File: src/rtl/ex_mem_latch.sv
// EX/MEM pipeline latch with exception capture and a short IF/ID/EX squash window.
// Overflow or divide-by-zero drops the instruction's side effects and records its EPC.
module ex_mem_latch #(
  parameter int unsigned FLUSH_CYCLES = 2
) (
  input  logic        clock,
  input  logic        reset_n,
  input  logic        Stall,
  input  logic        Flush,
  input  logic        Valid_in,
  input  logic [31:0] ALU_result_in,
  input  logic [31:0] Store_data_in,
  input  logic [31:0] PC_plus_4_in,
  input  logic [4:0]  Write_back_address_in,
  input  logic        Register_write_in,
  input  logic        Memory_read_in,
  input  logic        Memory_write_in,
  input  logic        IO_read_in,
  input  logic        IO_write_in,
  input  logic        Memory_or_IO_in,
  input  logic        Jal_in,
  input  logic        Jalr_in,
  input  logic        Bgezal_in,
  input  logic        Bltzal_in,
  input  logic        Overflow_in,
  input  logic        Divide_zero_in,
  output logic [31:0] ALU_result_ex_mem,
  output logic [31:0] Store_data_ex_mem,
  output logic [31:0] PC_plus_4_ex_mem,
  output logic [4:0]  Write_back_address_ex_mem,
  output logic        Register_write_ex_mem,
  output logic        Memory_read_ex_mem,
  output logic        Memory_write_ex_mem,
  output logic        IO_read_ex_mem,
  output logic        IO_write_ex_mem,
  output logic        Memory_or_IO_ex_mem,
  output logic        Jal_ex_mem,
  output logic        Jalr_ex_mem,
  output logic        Bgezal_ex_mem,
  output logic        Bltzal_ex_mem,
  output logic        Valid_ex_mem,
  output logic [1:0]  Exception_code,
  output logic [31:0] EPC,
  output logic        Flush_request
);

  localparam logic [0:0] StIdle     = 1'b0;
  localparam logic [0:0] StFlushing = 1'b1;

  // Bits 9..5 carry architectural side effects and are dropped on an exception.
  localparam logic [9:0] KeepOnExc = 10'b00000_11111;

  logic [0:0]  state_q, state_d;
  logic [2:0]  cnt_q, cnt_d;
  logic [9:0]  ctrl_in, ctrl_q, ctrl_d;
  logic        valid_q, valid_d;
  logic [1:0]  code_q, code_d;
  logic [31:0] epc_q, epc_d;
  logic [31:0] alu_q, store_q, pc4_q;
  logic [4:0]  wb_q;
  logic        take_exc, bubble;

  assign ctrl_in = {Register_write_in, Memory_read_in, Memory_write_in, IO_read_in, IO_write_in,
                    Memory_or_IO_in, Jal_in, Jalr_in, Bgezal_in, Bltzal_in};

  always_comb begin
    take_exc = (state_q == StIdle) && !Flush && Valid_in && (Overflow_in || Divide_zero_in);
    bubble   = Flush || !Valid_in || (state_q == StFlushing);
    state_d  = state_q;
    cnt_d    = cnt_q;
    code_d   = code_q;
    epc_d    = epc_q;
    valid_d  = !bubble;
    ctrl_d   = ctrl_in;
    if (bubble) begin
      ctrl_d = '0;
    end else if (take_exc) begin
      ctrl_d = ctrl_in & KeepOnExc;
    end
    if (state_q == StFlushing) begin
      cnt_d = cnt_q - 3'd1;
      if (cnt_q <= 3'd1) begin
        state_d = StIdle;
      end
    end else if (take_exc) begin
      state_d = StFlushing;
      cnt_d   = 3'(FLUSH_CYCLES);
      code_d  = Overflow_in ? 2'b01 : 2'b10;
      epc_d   = PC_plus_4_in - 32'd4;
    end
  end

  always_ff @(posedge clock or negedge reset_n) begin
    if (!reset_n) begin
      state_q <= StIdle;
      cnt_q   <= '0;
      ctrl_q  <= '0;
      valid_q <= 1'b0;
      code_q  <= '0;
      epc_q   <= '0;
      alu_q   <= '0;
      store_q <= '0;
      pc4_q   <= '0;
      wb_q    <= '0;
    end else if (!Stall) begin
      state_q <= state_d;
      cnt_q   <= cnt_d;
      ctrl_q  <= ctrl_d;
      valid_q <= valid_d;
      code_q  <= code_d;
      epc_q   <= epc_d;
      alu_q   <= ALU_result_in;
      store_q <= Store_data_in;
      pc4_q   <= PC_plus_4_in;
      wb_q    <= Write_back_address_in;
    end
  end

  assign {Register_write_ex_mem, Memory_read_ex_mem, Memory_write_ex_mem, IO_read_ex_mem,
          IO_write_ex_mem, Memory_or_IO_ex_mem, Jal_ex_mem, Jalr_ex_mem, Bgezal_ex_mem,
          Bltzal_ex_mem} = ctrl_q;

  assign ALU_result_ex_mem         = alu_q;
  assign Store_data_ex_mem         = store_q;
  assign PC_plus_4_ex_mem          = pc4_q;
  assign Write_back_address_ex_mem = wb_q;
  assign Valid_ex_mem              = valid_q;
  assign Exception_code            = code_q;
  assign EPC                       = epc_q;
  assign Flush_request             = (state_q == StFlushing);

endmodule

File: config.mk
export PLATFORM = asap7
export DESIGN_NAME = ex_mem_latch
export DESIGN_NICKNAME = d
export VERILOG_FILES = /design/src/rtl/ex_mem_latch.sv
export SDC_FILE = /design/constraint.sdc
export NUM_CORES = 1
export LEC_CHECK = 0
export ABC_AREA = 1
export BUFFER_PORTS_ARGS = -buffer_cell BUFx2_ASAP7_75t_R
export CAP_MARGIN = 20
export CORE_ASPECT_RATIO = 0.7
export CORE_MARGIN = 0.75
export CORE_UTILIZATION = 40
export CORNER = TC
export CTS_CLUSTER_SIZE = 14
export DETAILED_ROUTE_END_ITERATION = 10
export PLACE_DENSITY = 0.69
export SLEW_MARGIN = 15
export SYNTH_ARGS = -nofsm -noshare
export SYNTH_HDL_FRONTEND = slang
export SYNTH_SLANG_ARGS = --single-unit
export TNS_END_PERCENT = 20
File: constraint.sdc
# times in ps, capacitances in fF
create_clock -name clock -period 257 [get_ports clock]
set_input_delay 25.7 -clock clock [delete_from_list [all_inputs] [get_ports clock]]
set_output_delay 25.7 -clock clock [all_outputs]
set_load 0.5 [all_outputs]
# Word level (Yosys, flattened, before mapping)
# Index checks and enable logic that the tools add are counted.
[op_classes]
addsub = 2
magnitude_cmp = 1
mux = 8
n_bitwise = 2
n_reduce_logical = 12
[ops]
columns = ["op", "count"]
rows = [
  ["32-bit by 3-bit subtractor with 32-bit output, second input constant", 1],
  ["10-bit 2-to-1 mux", 2],
  ["3-bit 2-to-1 mux", 2],
  ["3-bit by 1-bit <= comparator with 1-bit output, second input constant", 1],
  ["1-bit logical AND", 3],
  ["1-bit zero test", 3],
  ["1-bit logical OR", 3],
  ["1-bit 2-to-1 mux", 3],
  ["3-bit AND reduction", 1],
  ["3-bit by 1-bit subtractor with 3-bit output, second input constant", 1],
  ["2-bit 2-to-1 mux", 1],
  ["1-bit inverter", 2],
  ["2-bit AND reduction", 1],
  ["2-bit nonzero test", 1],
]
[totals]
register_bits = 150
in_bits = 118
wordCells = 35

# Depth between registers and ports, before layout
# Gate-level depths: netlist of run 1.
[logic_depth]
word_depth = 6
depth_mapped = 8

# Worst setup path after synthesis of run 1
# OpenSTA, ideal clock, no wires.
[synth_path]
path_type = "reg-to-reg"
start = "reg state_q, in the netlist Flush_request"
end = "reg epc_q[21], in the netlist EPC[21]"
setup_time_ps = 26.3
arrival_ps = 224.2
required_ps = 230.7
path_slack_ps = 6.5
path_stages_with_launch = 7
n_path_buf = 1
period_less_slack_ps = 250.5
cell_sequence = "DFFASRHQNx1 NAND3x2 NOR2x2 INVx2 BUFx3 NAND2x1 OAI21x1"
[synth_between]
elab_chain_len = 5
[synth_lines]
columns = ["element", "line_no", "source"]
rows = [
  ["start, declared", "53", "logic [0:0] state_q, state_d;"],
  ["start signal, assigned", "95", "state_q <= StIdle;"],
  ["start signal, assigned", "106", "state_q <= state_d;"],
  ["1-bit inverter (no source line) (*)", "n/a", ""],
  ["1-bit logical AND (3 in series)", "67", "take_exc = (state_q == StIdle) && !Flush && Valid_in && (Overflow_in || Divide_zero_in);"],
  ["3-bit AND reduction (no source line) (*)", "n/a", ""],
  ["end signal, assigned", "111", "epc_q <= epc_d;"],
  ["end, declared", "58", "logic [31:0] epc_q, epc_d;"],
]
# Mark *: on every way between the ends. The rest lies on a longest branch, timed or not.
# A chain may end at the register's enable or synchronous reset.

# Worst setup path after layout of run 1
[layout_path]
start = "reg state_q, in the netlist Flush_request"
end = "out Flush_request"
[layout_rtl]
columns = ["element", "line_no", "source"]
rows = [
  ["end, declared", "44", "output logic Flush_request"],
]
# No word-level cell between the ends.

==> results of run 1 <==
-- stage by stage --
stage	std cells	worst slack [ps]	area (µm²)	power, µW
after global routing	1636	-0.0804	166	2200
after CTS	1598	4.64	163	2120
after floorplan	942	6.51	115	1140
final	1636	12.2	166	2120
after detailed placement	1300	11.9	139	1400
after global placement	1300	15.2	139	1400
-- report_power, final --
group | internal [µW] | leakage, µW | switching (µW) | total [µW]
clock | 364 | 0.00710 | 270 | 634
sequential | 740 | 0.0257 | 83.1 | 824
combinational | 361 | 0.0816 | 305 | 666
-- flip-flops by register name (all words and copies together), names as in the netlist, 2 cells and up --
| register | count |
|---|---|
| ALU_result_ex_mem | 32 |
| EPC | 32 |
| PC_plus_4_ex_mem | 32 |
| Store_data_ex_mem | 32 |
| ctrl_q | 10 |
| Write_back_address_ex_mem | 5 |
| cnt_q | 3 |
| Exception_code | 2 |
-- cells in the mapped netlist --
cell type	n
OR2x2_ASAP7_75t_R	1
DFFASRHQNx1_ASAP7_75t_R	150
OR3x1_ASAP7_75t_R	1
NOR2x2_ASAP7_75t_R	3
BUFx2_ASAP7_75t_R	23
NOR2x1_ASAP7_75t_R	166
NAND2x1_ASAP7_75t_R	54
OA21x2_ASAP7_75t_R	2
AND2x2_ASAP7_75t_R	12
OA211x2_ASAP7_75t_R	1
BUFx3_ASAP7_75t_R	6
AOI21x1_ASAP7_75t_R	12
AO21x1_ASAP7_75t_R	121
XOR2x2_ASAP7_75t_R	7
OAI21x1_ASAP7_75t_R	24
NAND2x2_ASAP7_75t_R	3
INVx2_ASAP7_75t_R	2
AND2x4_ASAP7_75t_R	4
NAND3x2_ASAP7_75t_R	1
TIEHIx1_ASAP7_75t_R	1
AO32x1_ASAP7_75t_R	5
NAND3x1_ASAP7_75t_R	2
INVx1_ASAP7_75t_R	173
NOR3x1_ASAP7_75t_R	4
XNOR2x2_ASAP7_75t_R	2
AOI22x1_ASAP7_75t_R	1
BUFx4f_ASAP7_75t_R	1
AND3x1_ASAP7_75t_R	4
AND4x1_ASAP7_75t_R	1
AO22x1_ASAP7_75t_R	6
-- how the worst max path moves through the flow --
| stage | start | endpoint | slack, ps | cells after the start |
|---|---|---|---|---|
| floorplan | Flush_request | EPC[21] | 7 | 6 |
| global placement | Flush_request | EPC[19] | 15 | 5 |
| detailed placement | Flush_request | EPC[19] | 12 | 5 |
| CTS | Flush_request | Flush_request | 5 | 3 |
| global route | Flush_request | EPC[19] | -0.08 | 5 |
| finish | Flush_request | Flush_request | 12 | 3 |
-- cell usage in the layout, fill, tap and decap left out --
cell type and instances:
OAI21x1_ASAP7_75t_R 24, AND4x1_ASAP7_75t_R 1, OR2x2_ASAP7_75t_R 1, OA21x2_ASAP7_75t_R 2
BUFx3_ASAP7_75t_R 10, NAND3x2_ASAP7_75t_R 1, BUFx24_ASAP7_75t_R 2, BUFx8_ASAP7_75t_R 2
OA211x2_ASAP7_75t_R 1, NOR2x2_ASAP7_75t_R 3, AO22x1_ASAP7_75t_R 6, NOR2x1_ASAP7_75t_R 166
AO21x1_ASAP7_75t_R 121, BUFx10_ASAP7_75t_R 19, AND3x1_ASAP7_75t_R 4, INVx1_ASAP7_75t_R 173
AND2x2_ASAP7_75t_R 12, AND2x4_ASAP7_75t_R 4, INVx2_ASAP7_75t_R 1, AO32x1_ASAP7_75t_R 5
NAND2x2_ASAP7_75t_R 3, BUFx6f_ASAP7_75t_R 13, AOI22x1_ASAP7_75t_R 1, BUFx4_ASAP7_75t_R 2
DFFASRHQNx1_ASAP7_75t_R 150, BUFx2_ASAP7_75t_R 570, XOR2x2_ASAP7_75t_R 7, OR3x1_ASAP7_75t_R 1
INVx4_ASAP7_75t_R 1, INVx3_ASAP7_75t_R 4, INVx5_ASAP7_75t_R 2, AOI21x1_ASAP7_75t_R 12
NAND2x1_ASAP7_75t_R 54, XNOR2x2_ASAP7_75t_R 2, NAND3x1_ASAP7_75t_R 2, TIEHIx1_ASAP7_75t_R 150
NOR3x1_ASAP7_75t_R 4
-- critical path: stages (launching register included) --
cell                     delay, ps
DFFASRHQNx1_ASAP7_75t_R         73
BUFx3_ASAP7_75t_R               29
INVx1_ASAP7_75t_R               12
BUFx2_ASAP7_75t_R               21
-- cell type report --
class / instances / area share, %
clock buffers: 24 / 2.70
clock inverters: 6 / 0.290
inverters: 175 / 4.66
multi-input cells: 437 / 25.1
flip-flops and latches: 150 / 34.3
well taps: 100 / 1.76
tie cells: 150 / 3.96
repair buffers: 594 / 27.2
-- repair_timing --
| action | in CTS | in global routing |
|---|---|---|
| resized for setup | 0 | 0 |
| setup buffers | 0 | 1 |
| hold buffers | 268 | 37 |
| endpoints found under the setup margin | 0 | 2 |
| hold endpoints to repair | 193 | 45 |
-- per-layer routing --
layer	part of all wire, %	routed length (µm)	global-route usage (%)
M7	0.034	1	0
M6	0	0	0
M5	3.6	106	2.69
M4	13	375	4.30
M3	45	1300	20.2
M2	39	1130	26.6
-- logic make-up after synthesis --
| family | share of synthesized area, % |
|---|---|
| xor+xnor | 1.33 |
| flops | 52.4 |
| compound gates | 15.3 |
| other cells | 0.0403 |
| simple gates | 21.8 |
| buf+inv | 9.21 |
==> Implementation_results.wiki, run 1 <==
{| class="wikitable"
! Metric !! Value
|-
| Result of the run || completed
|-
| Setup-failing EPs final || 0
|-
| Start point of the worst min-delay path || PC_plus_4_in[26]
|-
| TritonCTS buffer count || 17
|-
| Launching point of the worst reg2reg path || Flush_request
|-
| Final standard cell utilization of the core || roughly 63%
|-
| First-pass iteration count of the detailed router || 4
|-
| Via Count || 9669
|-
| End point of the most critical hold path || PC_plus_4_ex_mem[26]
|-
| Standard-cell rows || 50
|-
| Die Area || about 320 µm²
|-
| Final routed wirelength across all metal layers || between 2 and 3 mm
|-
| Layout Nets || around 1600
|-
| Max Fanout on Critical Path || 2
|-
| Chip width || about 21 µm
|-
| Area share of the largest cell type after synthesis || 52.4%
|-
| Vias/cell || about 5.9
|-
| Kind of end point of the critical path || primary output
|-
| Crit path DAT || ~220 ps
|-
| Vias in the first global route || between 9000 and 10000
|-
| Fin. Hold Viols || 0
|-
| Proportion of synthesized chip area in sequential cells || 52.4%
|-
| Number of standard cells after synthesis || 793
|-
| Cell depth of the worst flop-to-flop path || 5
|-
| Total number of yosys warnings || 1
|-
| Final critical-path share of the clock period || a little over nine tenths
|-
| Violation count after the first detailed-routing iteration || 186
|-
| Maximum clock frequency || approximately 4000 MHz
|-
| Headroom to the max-slew limit || 66.0%
|-
| Worst-case clock skew || a little under 5 ps
|-
| Number of primary I/O pins || ~270
|-
| First-pass GRT wire length || 4.49 mm
|-
| Transition time at the pin with the least slew margin || around 110 ps
|-
| Cell types occupying the most area after synthesis || DFFASRHQNx1_ASAP7_75t_R, NOR2x1_ASAP7_75t_R, AO21x1_ASAP7_75t_R
|-
| Number of instances on the worst hold path || 5
|-
| Remaining global-route overflow || 0
|-
| Top cell type by total area after synthesis || DFFASRHQNx1_ASAP7_75t_R
|-
| Total inserted antenna cells || 0
|-
| Clock-pin slew on the worst setup and hold paths || approximately 17 ps
|-
| VDD IR max || 4130 µV
|-
| Data required, critical path || 231 ps
|-
| Register-to-Register Setup Slack || between 10 and 15 ps
|-
| Number of design rule violations left after detail routing || 0
|-
| Critical path start-end classification || reg2out
|-
| DPL Wire Length || approximately 2.0 mm
|-
| Max-cap check violation count || 0
|-
| Total routing resource utilization after global routing || ~11%
|-
| Clock insertion delay at the later pin of the skew report || approximately 85 ps
|-
| Endpoint of the most critical register-to-register path || EPC[19]
|-
| Final total negative setup slack || 0 ps
|-
| Setup repair after global routing missed its margin || yes
|-
| Count of distinct cell types in the synthesized netlist || 30
|-
| Number of port buffers || about 260
|-
| Cell at the root of the clock tree || BUFx4_ASAP7_75t_R
|-
| Kind of start point of the critical path || register
|-
| Starting density of the core || roughly two fifths
|-
| Pin count of the biggest net entering global routing || between 50 and 60
|-
| Power density over the cells || between 10000 and 15000 nW/µm²
|-
| Area added between synthesis and finish || 52.7%
|-
| Number of filler instances in the final layout || ~1300
|-
| Max-slew violation count || 0
|-
| Antenna-violating nets left || 0
|-
| FF+latch area || 56.9 µm²
|-
| Maximum root-to-sink buffer count || 2
|-
| Worst hold-check slack || between 2 and 3 ps
|-
| Core Box Area || around 270 µm²
|-
| Clock tree from TritonCTS || done
|-
| Worst hold-check path type || in2reg
|-
| Area of the multi-input gates || 41.7 µm²
|-
| Cell area after synthesis || 109 µm²
|-
| CTS sink count || 150
|-
| Level count of the clock H-tree || 4
|-
| Shortest clock period the worst path allows after layout || between 200 and 250 ps
|-
| Final estimated routing congestion in global placement || 0.578
|-
| Flip-flop and latch count after synthesis || 150
|-
| Vertical die dimension || approximately 15 µm
|-
| Fraction of final layout cells sized beyond drive strength 1 || a little over two fifths
|-
| Leak || between 0.1 and 0.15 µW
|-
| Wire length per cell || roughly 1.8 µm
|-
| Avg Inst Size Synth || about 0.14 µm²
|}
Note: power is estimated with default switching activity, not from simulation.
==> run 2: changes to the inputs <==
BUFFER_PORTS_ARGS = -buffer_cell BUFx4_ASAP7_75t_R   (was -buffer_cell BUFx2_ASAP7_75t_R)
CTS_BUF_LIST = BUFx16f_ASAP7_75t_R   (was default)
==> Implementation_results.wiki, run 2 (synthesis gave the netlist of run 1 again) <==
{| class="wikitable"
! Metric !! Value
|-
| Kind of start point of the critical path || register (unchanged)
|-
| Shortest clock period the worst path allows after layout || 238 ps (was 245 ps)
|-
| Pin count of the biggest net entering global routing || 50 (was 59)
|-
| Vertical die dimension || 15.3 µm (unchanged)
|-
| Violation count after the first detailed-routing iteration || 177 (was 186)
|-
| Max-cap check violation count || 0 (unchanged)
|-
| CTS sink count || 150 (unchanged)
|-
| Number of standard cells in the final layout excluding fillers || 1421 (was 1636)
|-
| Standard-cell rows || 50 (unchanged)
|-
| Area added between synthesis and finish || 46.0% (was 52.7%)
|-
| Die Area || 324 µm² (unchanged)
|-
| Level count of the clock H-tree || 4 (unchanged)
|-
| Fin. Hold Viols || 0 (unchanged)
|-
| Via Count || 8567 (was 9669)
|-
| Crit path largest cell delay || 71 ps (was 73 ps)
|-
| Number of instances in the placed design || 1295 (was 1300)
|-
| Critical path start-end classification || reg2reg (was reg2out)
|-
| Crit path DAT || 277 ps (was 219 ps)
|-
| Max Fanout on Critical Path || 14 (was 2)
|-
| VDD IR max || 6700 µV (was 4130 µV)
|-
| First-pass iteration count of the detailed router || 4 (unchanged)
|-
| Kind of end point of the critical path || register (was primary output)
|-
| First-pass GRT wire length || 4.19 mm (was 4.49 mm)
|-
| Total inserted antenna cells || 0 (unchanged)
|-
| Sum of routed wire segments on M2 || 1.14 mm (was 1.13 mm)
|-
| Transition time at the pin with the least slew margin || 96.9 ps (was 109 ps)
|-
| Clock tree from TritonCTS || done (unchanged)
|-
| Wire length per cell || 1.90 µm (was 1.78 µm)
|-
| Vias in the first global route || 8106 (was 9057)
|-
| Result of the run || completed (unchanged)
|-
| Crit path max-delay cell type || DFFASRHQNx1_ASAP7_75t_R (unchanged)
|-
| Number of port buffers || 264 (unchanged)
|-
| Clock insertion delay at the later pin of the skew report || 60 ps (was 85 ps)
|-
| DPL Wire Length || 2.03 mm (was 2.04 mm)
|-
| Worst-case clock skew || 5.22 ps (was 4.89 ps)
|-
| Chip width || 21.2 µm (unchanged)
|-
| Maximum root-to-sink buffer count || 2 (unchanged)
|-
| Pre-CTS setup slack || 17.3 ps (was 11.9 ps)
|-
| Antenna-violating nets left || 0 (unchanged)
|-
| Register-to-Register Setup Slack || 19 ps (was 13 ps)
|-
| Cell at the root of the clock tree || BUFx16f_ASAP7_75t_R (was BUFx4_ASAP7_75t_R)
|-
| Detailed-routed wire length on M4 || 333 µm (was 375 µm)
|-
| Setup repair after global routing missed its margin || no (was yes)
|-
| Starting density of the core || 40.9% (unchanged)
|-
| Final critical-path share of the clock period || 92.4% (was 95.3%)
|-
| Number of design rule violations left after detail routing || 0 (unchanged)
|-
| Crit path cell chain || NAND3x2 -> NOR2x2 -> BUFx6f -> BUFx3 -> NOR2x1 -> AO21x1 (was BUFx3 -> INVx1 -> BUFx2)
|-
| Clock-pin slew on the worst setup and hold paths || 12 ps (was 17 ps)
|-
| Remaining global-route overflow || 0 (unchanged)
|-
| TritonCTS buffer count || 17 (unchanged)
|-
| Final estimated routing congestion in global placement || 0.572 (was 0.578)
|-
| Most frequent standard cell in the layout excluding fill and tap cells || BUFx4_ASAP7_75t_R (was BUFx2_ASAP7_75t_R)
|-
| Maximum clock frequency || 4210 MHz (was 4080 MHz)
|-
| Final standard cell utilization of the core || 59.7% (was 62.5%)
|-
| Vias/cell || 6.03 (was 5.91)
|-
| Fraction of final layout cells sized beyond drive strength 1 || 33.6% (was 43.1%)
|-
| Layout Nets || 1426 (was 1643)
|-
| Power density over the cells || 14500 nW/µm² (was 12800 nW/µm²)
|-
| Total routing resource utilization after global routing || 10.2% (was 10.9%)
|-
| Leak || 0.114 µW (about the same)
|-
| Core Box Area || 265 µm² (unchanged)
|-
| DR WL M3 || 1.12 mm (was 1.30 mm)
|-
| Final total negative setup slack || 0 ps (unchanged)
|-
| Headroom to the max-slew limit || 69.7% (was 66.0%)
|-
| Data required, critical path || 296 ps (was 231 ps)
|-
| Final routed wirelength across all metal layers || 2.70 mm (was 2.92 mm)
|-
| Number of instances on the worst hold path || 3 (was 5)
|-
| Worst hold-check path type || in2reg (unchanged)
|-
| Cell depth of the worst flop-to-flop path || 6 (was 5)
|-
| Setup-failing EPs final || 0 (unchanged)
|-
| Overall power || 2290 µW (was 2120 µW)
|-
| Top library cells by usage in the layout, fill and taps aside || BUFx4_ASAP7_75t_R, INVx1_ASAP7_75t_R, NOR2x1_ASAP7_75t_R (was BUFx2_ASAP7_75t_R, INVx1_ASAP7_75t_R, NOR2x1_ASAP7_75t_R)
|-
| Number of primary I/O pins || 265 (unchanged)
|-
| Smallest setup slack after layout || 19.5 ps (was 12.2 ps)
|-
| Max-slew violation count || 0 (unchanged)
|}
[run 2: cell types whose count changed in the layout (fill, tap and decap cells not counted), sizes merged]
| cell | before | now |
|---|---|---|
| INV | 181 | 190 |
| BUF | 618 | 394 |
[run 2: layout make-up]
cell class	count	area [µm²]
Inverter	175	7.71
Timing Repair Buffer	377	36.2
Multi-Input combinational cell	437	41.7
Tap cell	100	2.92
Clock buffer	17	5.45
Tie cell	150	6.56
Sequential cell	150	56.9
Clock inverter	15	1.12
Fill cell	1379	107
[run 2: repair_timing]
action / 4_1_cts / 5_1_grt
setup buffers: 0 / 0
setup endpoints to repair: 0 / 0
endpoints found under the hold margin: 122 / 0
hold buffers: 94 / 0
gates resized for setup: 0 / 0
[run 2: report_power, final]
part	switching, µW	leakage [µW]	internal (µW)	total [µW]
clock network	320	0.00990	474	794
registers	81.0	0.0257	743	824
logic	283	0.0786	394	677
[run 2: critical path, delay by kind of cell, from the launching register on]
kind	cells	cell delay, ps
AOI/OAI and AO/OA	1	18
buffers and inverters	2	59
DFF	1	71
and+or+nand+nor	3	66
[run 2: path summary, 6_finish.rpt]
kind | startpoint | to
max | Flush_request | EPC[0]
min | PC_plus_4_in[18] | EPC[19]
max reg2reg | Flush_request | EPC[0]
min reg2reg | EPC[7] | EPC[7]
max in group asynchronous | reset_n | ALU_result_ex_mem[15]
min in group asynchronous | reset_n | PC_plus_4_ex_mem[21]
[run 2: per-stage QoR]
stage / hold slack (ps) / instance area [µm²]
after floorplan: 4.54 / 115
after global placement: 42.5 / 145
after CTS: 4.62 / 159
after detailed placement: 43.7 / 145
final: 7.61 / 159
after global routing: 5.12 / 159
[run 2: routing by layer]
layer	share of wire, %	global-route usage, %
M2	42	26.3
M3	42	17.5
M5	4.0	2.80
M7	0	0
M4	12	4.14
M6	0	0
==> run 3: changes to the inputs <==
CORE_UTILIZATION = 48   (was 40)
PLACE_DENSITY = 0.8   (was 0.69)
==> Implementation_results.wiki, run 3 (synthesis gave the netlist of run 1 again) <==
{| class="wikitable"
! Metric !! Value
|-
| Maximum root-to-sink buffer count || 2 (unchanged)
|-
| Crit path largest cell delay || 71 ps (about the same)
|-
| Final total negative setup slack || 0 ps (unchanged)
|-
| Top library cells by usage in the layout, fill and taps aside || BUFx4_ASAP7_75t_R, INVx1_ASAP7_75t_R, NOR2x1_ASAP7_75t_R (unchanged)
|-
| Max-cap check violation count || 0 (unchanged)
|-
| Crit path cell chain || NAND3x2 -> NOR2x2 -> INVx2 -> BUFx3 -> NAND2x1 -> OAI21x1 (was NAND3x2 -> NOR2x2 -> BUFx6f -> BUFx3 -> NOR2x1 -> AO21x1)
|-
| Cell at the root of the clock tree || BUFx16f_ASAP7_75t_R (unchanged)
|-
| CTS sink count || 150 (unchanged)
|-
| Final critical-path share of the clock period || 93.9% (was 92.4%)
|-
| Post-route design area || 161 µm² (was 159 µm²)
|-
| DPL Wire Length || 2.02 mm (was 2.03 mm)
|-
| Vertical die dimension || 14.1 µm (was 15.3 µm)
|-
| Wire length per cell || 1.88 µm (was 1.90 µm)
|-
| Starting density of the core || 48.8% (was 40.9%)
|-
| Clock insertion delay at the later pin of the skew report || 60 ps (about the same)
|-
| Max-slew violation count || 0 (unchanged)
|-
| Smallest setup slack after layout || 15.7 ps (was 19.5 ps)
|-
| Post-DP Area || 146 µm² (was 145 µm²)
|-
| Remaining global-route overflow || 0 (unchanged)
|-
| Post-cts gate resize count || 0 (unchanged)
|-
| Clock-pin slew on the worst setup and hold paths || 13 ps (was 12 ps)
|-
| Pin count of the biggest net entering global routing || 46 (was 50)
|-
| Final routed wirelength across all metal layers || 2.68 mm (was 2.70 mm)
|-
| Total routing resource utilization after global routing || 12.0% (was 10.2%)
|-
| Fin. Hold Viols || 0 (unchanged)
|-
| First-pass iteration count of the detailed router || 4 (unchanged)
|-
| Number of design rule violations left after detail routing || 0 (unchanged)
|-
| First-pass GRT wire length || 4.18 mm (was 4.19 mm)
|-
| Core Box Area || 223 µm² (was 265 µm²)
|-
| Worst-case clock skew || 5.62 ps (was 5.22 ps)
|-
| Standard-cell rows || 46 (was 50)
|-
| Number of filler instances in the final layout || 1100 (was 1379)
|-
| Final estimated routing congestion in global placement || 0.580 (was 0.572)
|-
| Number of primary I/O pins || 265 (unchanged)
|-
| Pre-CTS setup slack || 14.8 ps (was 17.3 ps)
|-
| Headroom to the max-slew limit || 51.6% (was 69.7%)
|-
| Data required, critical path || 298 ps (was 296 ps)
|-
| Number of port buffers || 264 (unchanged)
|-
| Maximum clock frequency || 4140 MHz (was 4210 MHz)
|-
| Result of the run || completed (unchanged)
|-
| Vias/cell || 6.23 (was 6.03)
|-
| Area added between synthesis and finish || 48.0% (was 46.0%)
|-
| Final standard cell utilization of the core || 72.2% (was 59.7%)
|-
| TritonCTS buffer count || 17 (unchanged)
|-
| Kind of end point of the critical path || register (unchanged)
|-
| Violation count after the first detailed-routing iteration || 261 (was 177)
|-
| Via Count || 8867 (was 8567)
|-
| Clock tree from TritonCTS || done (unchanged)
|-
| Antenna-violating nets left || 0 (unchanged)
|-
| Chip width || 19.5 µm (was 21.2 µm)
|-
| Crit path DAT || 282 ps (was 277 ps)
|-
| Crit path max-delay cell type || DFFASRHQNx1_ASAP7_75t_R (unchanged)
|-
| Power density over the cells || 14600 nW/µm² (was 14500 nW/µm²)
|-
| Most frequent standard cell in the layout excluding fill and tap cells || BUFx4_ASAP7_75t_R (unchanged)
|-
| Layout Nets || 1437 (was 1426)
|-
| Overall power || 2350 µW (was 2290 µW)
|-
| Total inserted antenna cells || 0 (unchanged)
|-
| Kind of start point of the critical path || register (unchanged)
|-
| Die Area || 274 µm² (was 324 µm²)
|-
| Critical path start-end classification || reg2reg (unchanged)
|-
| Fraction of final layout cells sized beyond drive strength 1 || 34.3% (was 33.6%)
|-
| VDD IR max || 7530 µV (was 6700 µV)
|-
| Setup-failing EPs final || 0 (unchanged)
|-
| Transition time at the pin with the least slew margin || 155 ps (was 96.9 ps)
|-
| Max Fanout on Critical Path || 9 (was 14)
|-
| Vias in the first global route || 8390 (was 8106)
|-
| Worst hold-check path type || in2reg (unchanged)
|-
| Setup repair after global routing missed its margin || no (unchanged)
|-
| Leak || 0.117 µW (was 0.114 µW)
|-
| Level count of the clock H-tree || 4 (unchanged)
|-
| Shortest clock period the worst path allows after layout || 241 ps (was 238 ps)
|}
[run 3: cell count changes in the layout (fill, tap and decap cells not counted)]
cell,before,now
CKINVDCx6p67_ASAP7_75t_R,0,2
INVx4_ASAP7_75t_R,2,6
BUFx3_ASAP7_75t_R,7,12
INVx2_ASAP7_75t_R,4,1
CKINVDCx5p33_ASAP7_75t_R,0,2
INVx3_ASAP7_75t_R,4,1
INVx1_ASAP7_75t_R,176,174
BUFx6f_ASAP7_75t_R,11,18
BUFx10_ASAP7_75t_R,1,0
[run 3: metrics by stage]
| stage | std cells | hold slack (ps) |
|---|---|---|
| 6_report | 1424 | 6.36 |
| 5_1_grt | 1424 | 4.69 |
| 4_1_cts | 1423 | 0.386 |
| 3_5_place_dp | 1298 | 49.6 |
| 3_3_place_gp | 1298 | 48.7 |
| 2_1_floorplan | 942 | 4.54 |
[run 3: final timing paths]
path,start,endpoint,slack (ps),cells past startpoint
setup / recovery,Flush_request,EPC[23],16,6
hold / removal,Store_data_in[0],Store_data_ex_mem[0],6,3
setup reg to reg,Flush_request,EPC[23],16,6
hold reg to reg,EPC[17],EPC[17],57,1
max in group asynchronous,reset_n,Write_back_address_ex_mem[2],150,4
min in group asynchronous,reset_n,ctrl_q[3],11,3
[run 3: what timing repair did]
action                     in CTS  in global routing
setup endpoints to repair       0                  0
hold buffers                   93                  1
hold endpoints to repair      128                  1
setup buffers                   0                  0
[run 3: report_power, final]
part           total (µW)  switching [µW]  internal, µW
logic                 687             287           400
clock network         833             348           486
registers             825            83.1           742
total                2350             718          1630
[run 3: metal layers]
layer | up-vias | wire (µm) | track usage (%)
M2 | 4708 | 1010 | 29.5
M7 | - | 0 | 0
M5 | 0 | 88 | 2.70
M4 | 141 | 385 | 5.12
M6 | 0 | 0 | 0
M1 | 3289 | - | -
M3 | 729 | 1190 | 21.8
[run 3: layout make-up]
| type | instances | area [µm²] | area share [%] |
|---|---|---|---|
| Clock buffer | 17 | 5.45 | 3.39 |
| Tie cell | 150 | 6.56 | 4.08 |
| Tap cell | 92 | 2.68 | 1.67 |
| Timing Repair Buffer | 388 | 37.5 | 23.3 |
| Clock inverter | 15 | 2.33 | 1.45 |
| Multi-Input combinational cell | 437 | 41.7 | 25.9 |
| Inverter | 175 | 7.71 | 4.80 |
| Sequential cell | 150 | 56.9 | 35.4 |
[run 3: worst max-delay path: cells and delay by family (launching register included)]
family | cells | cell delay (ps)
AO/OA/AOI/OAI | 1 | 11
buffers and inverters | 2 | 64
flip-flops | 1 | 71
AND/OR/NAND/NOR | 3 | 73
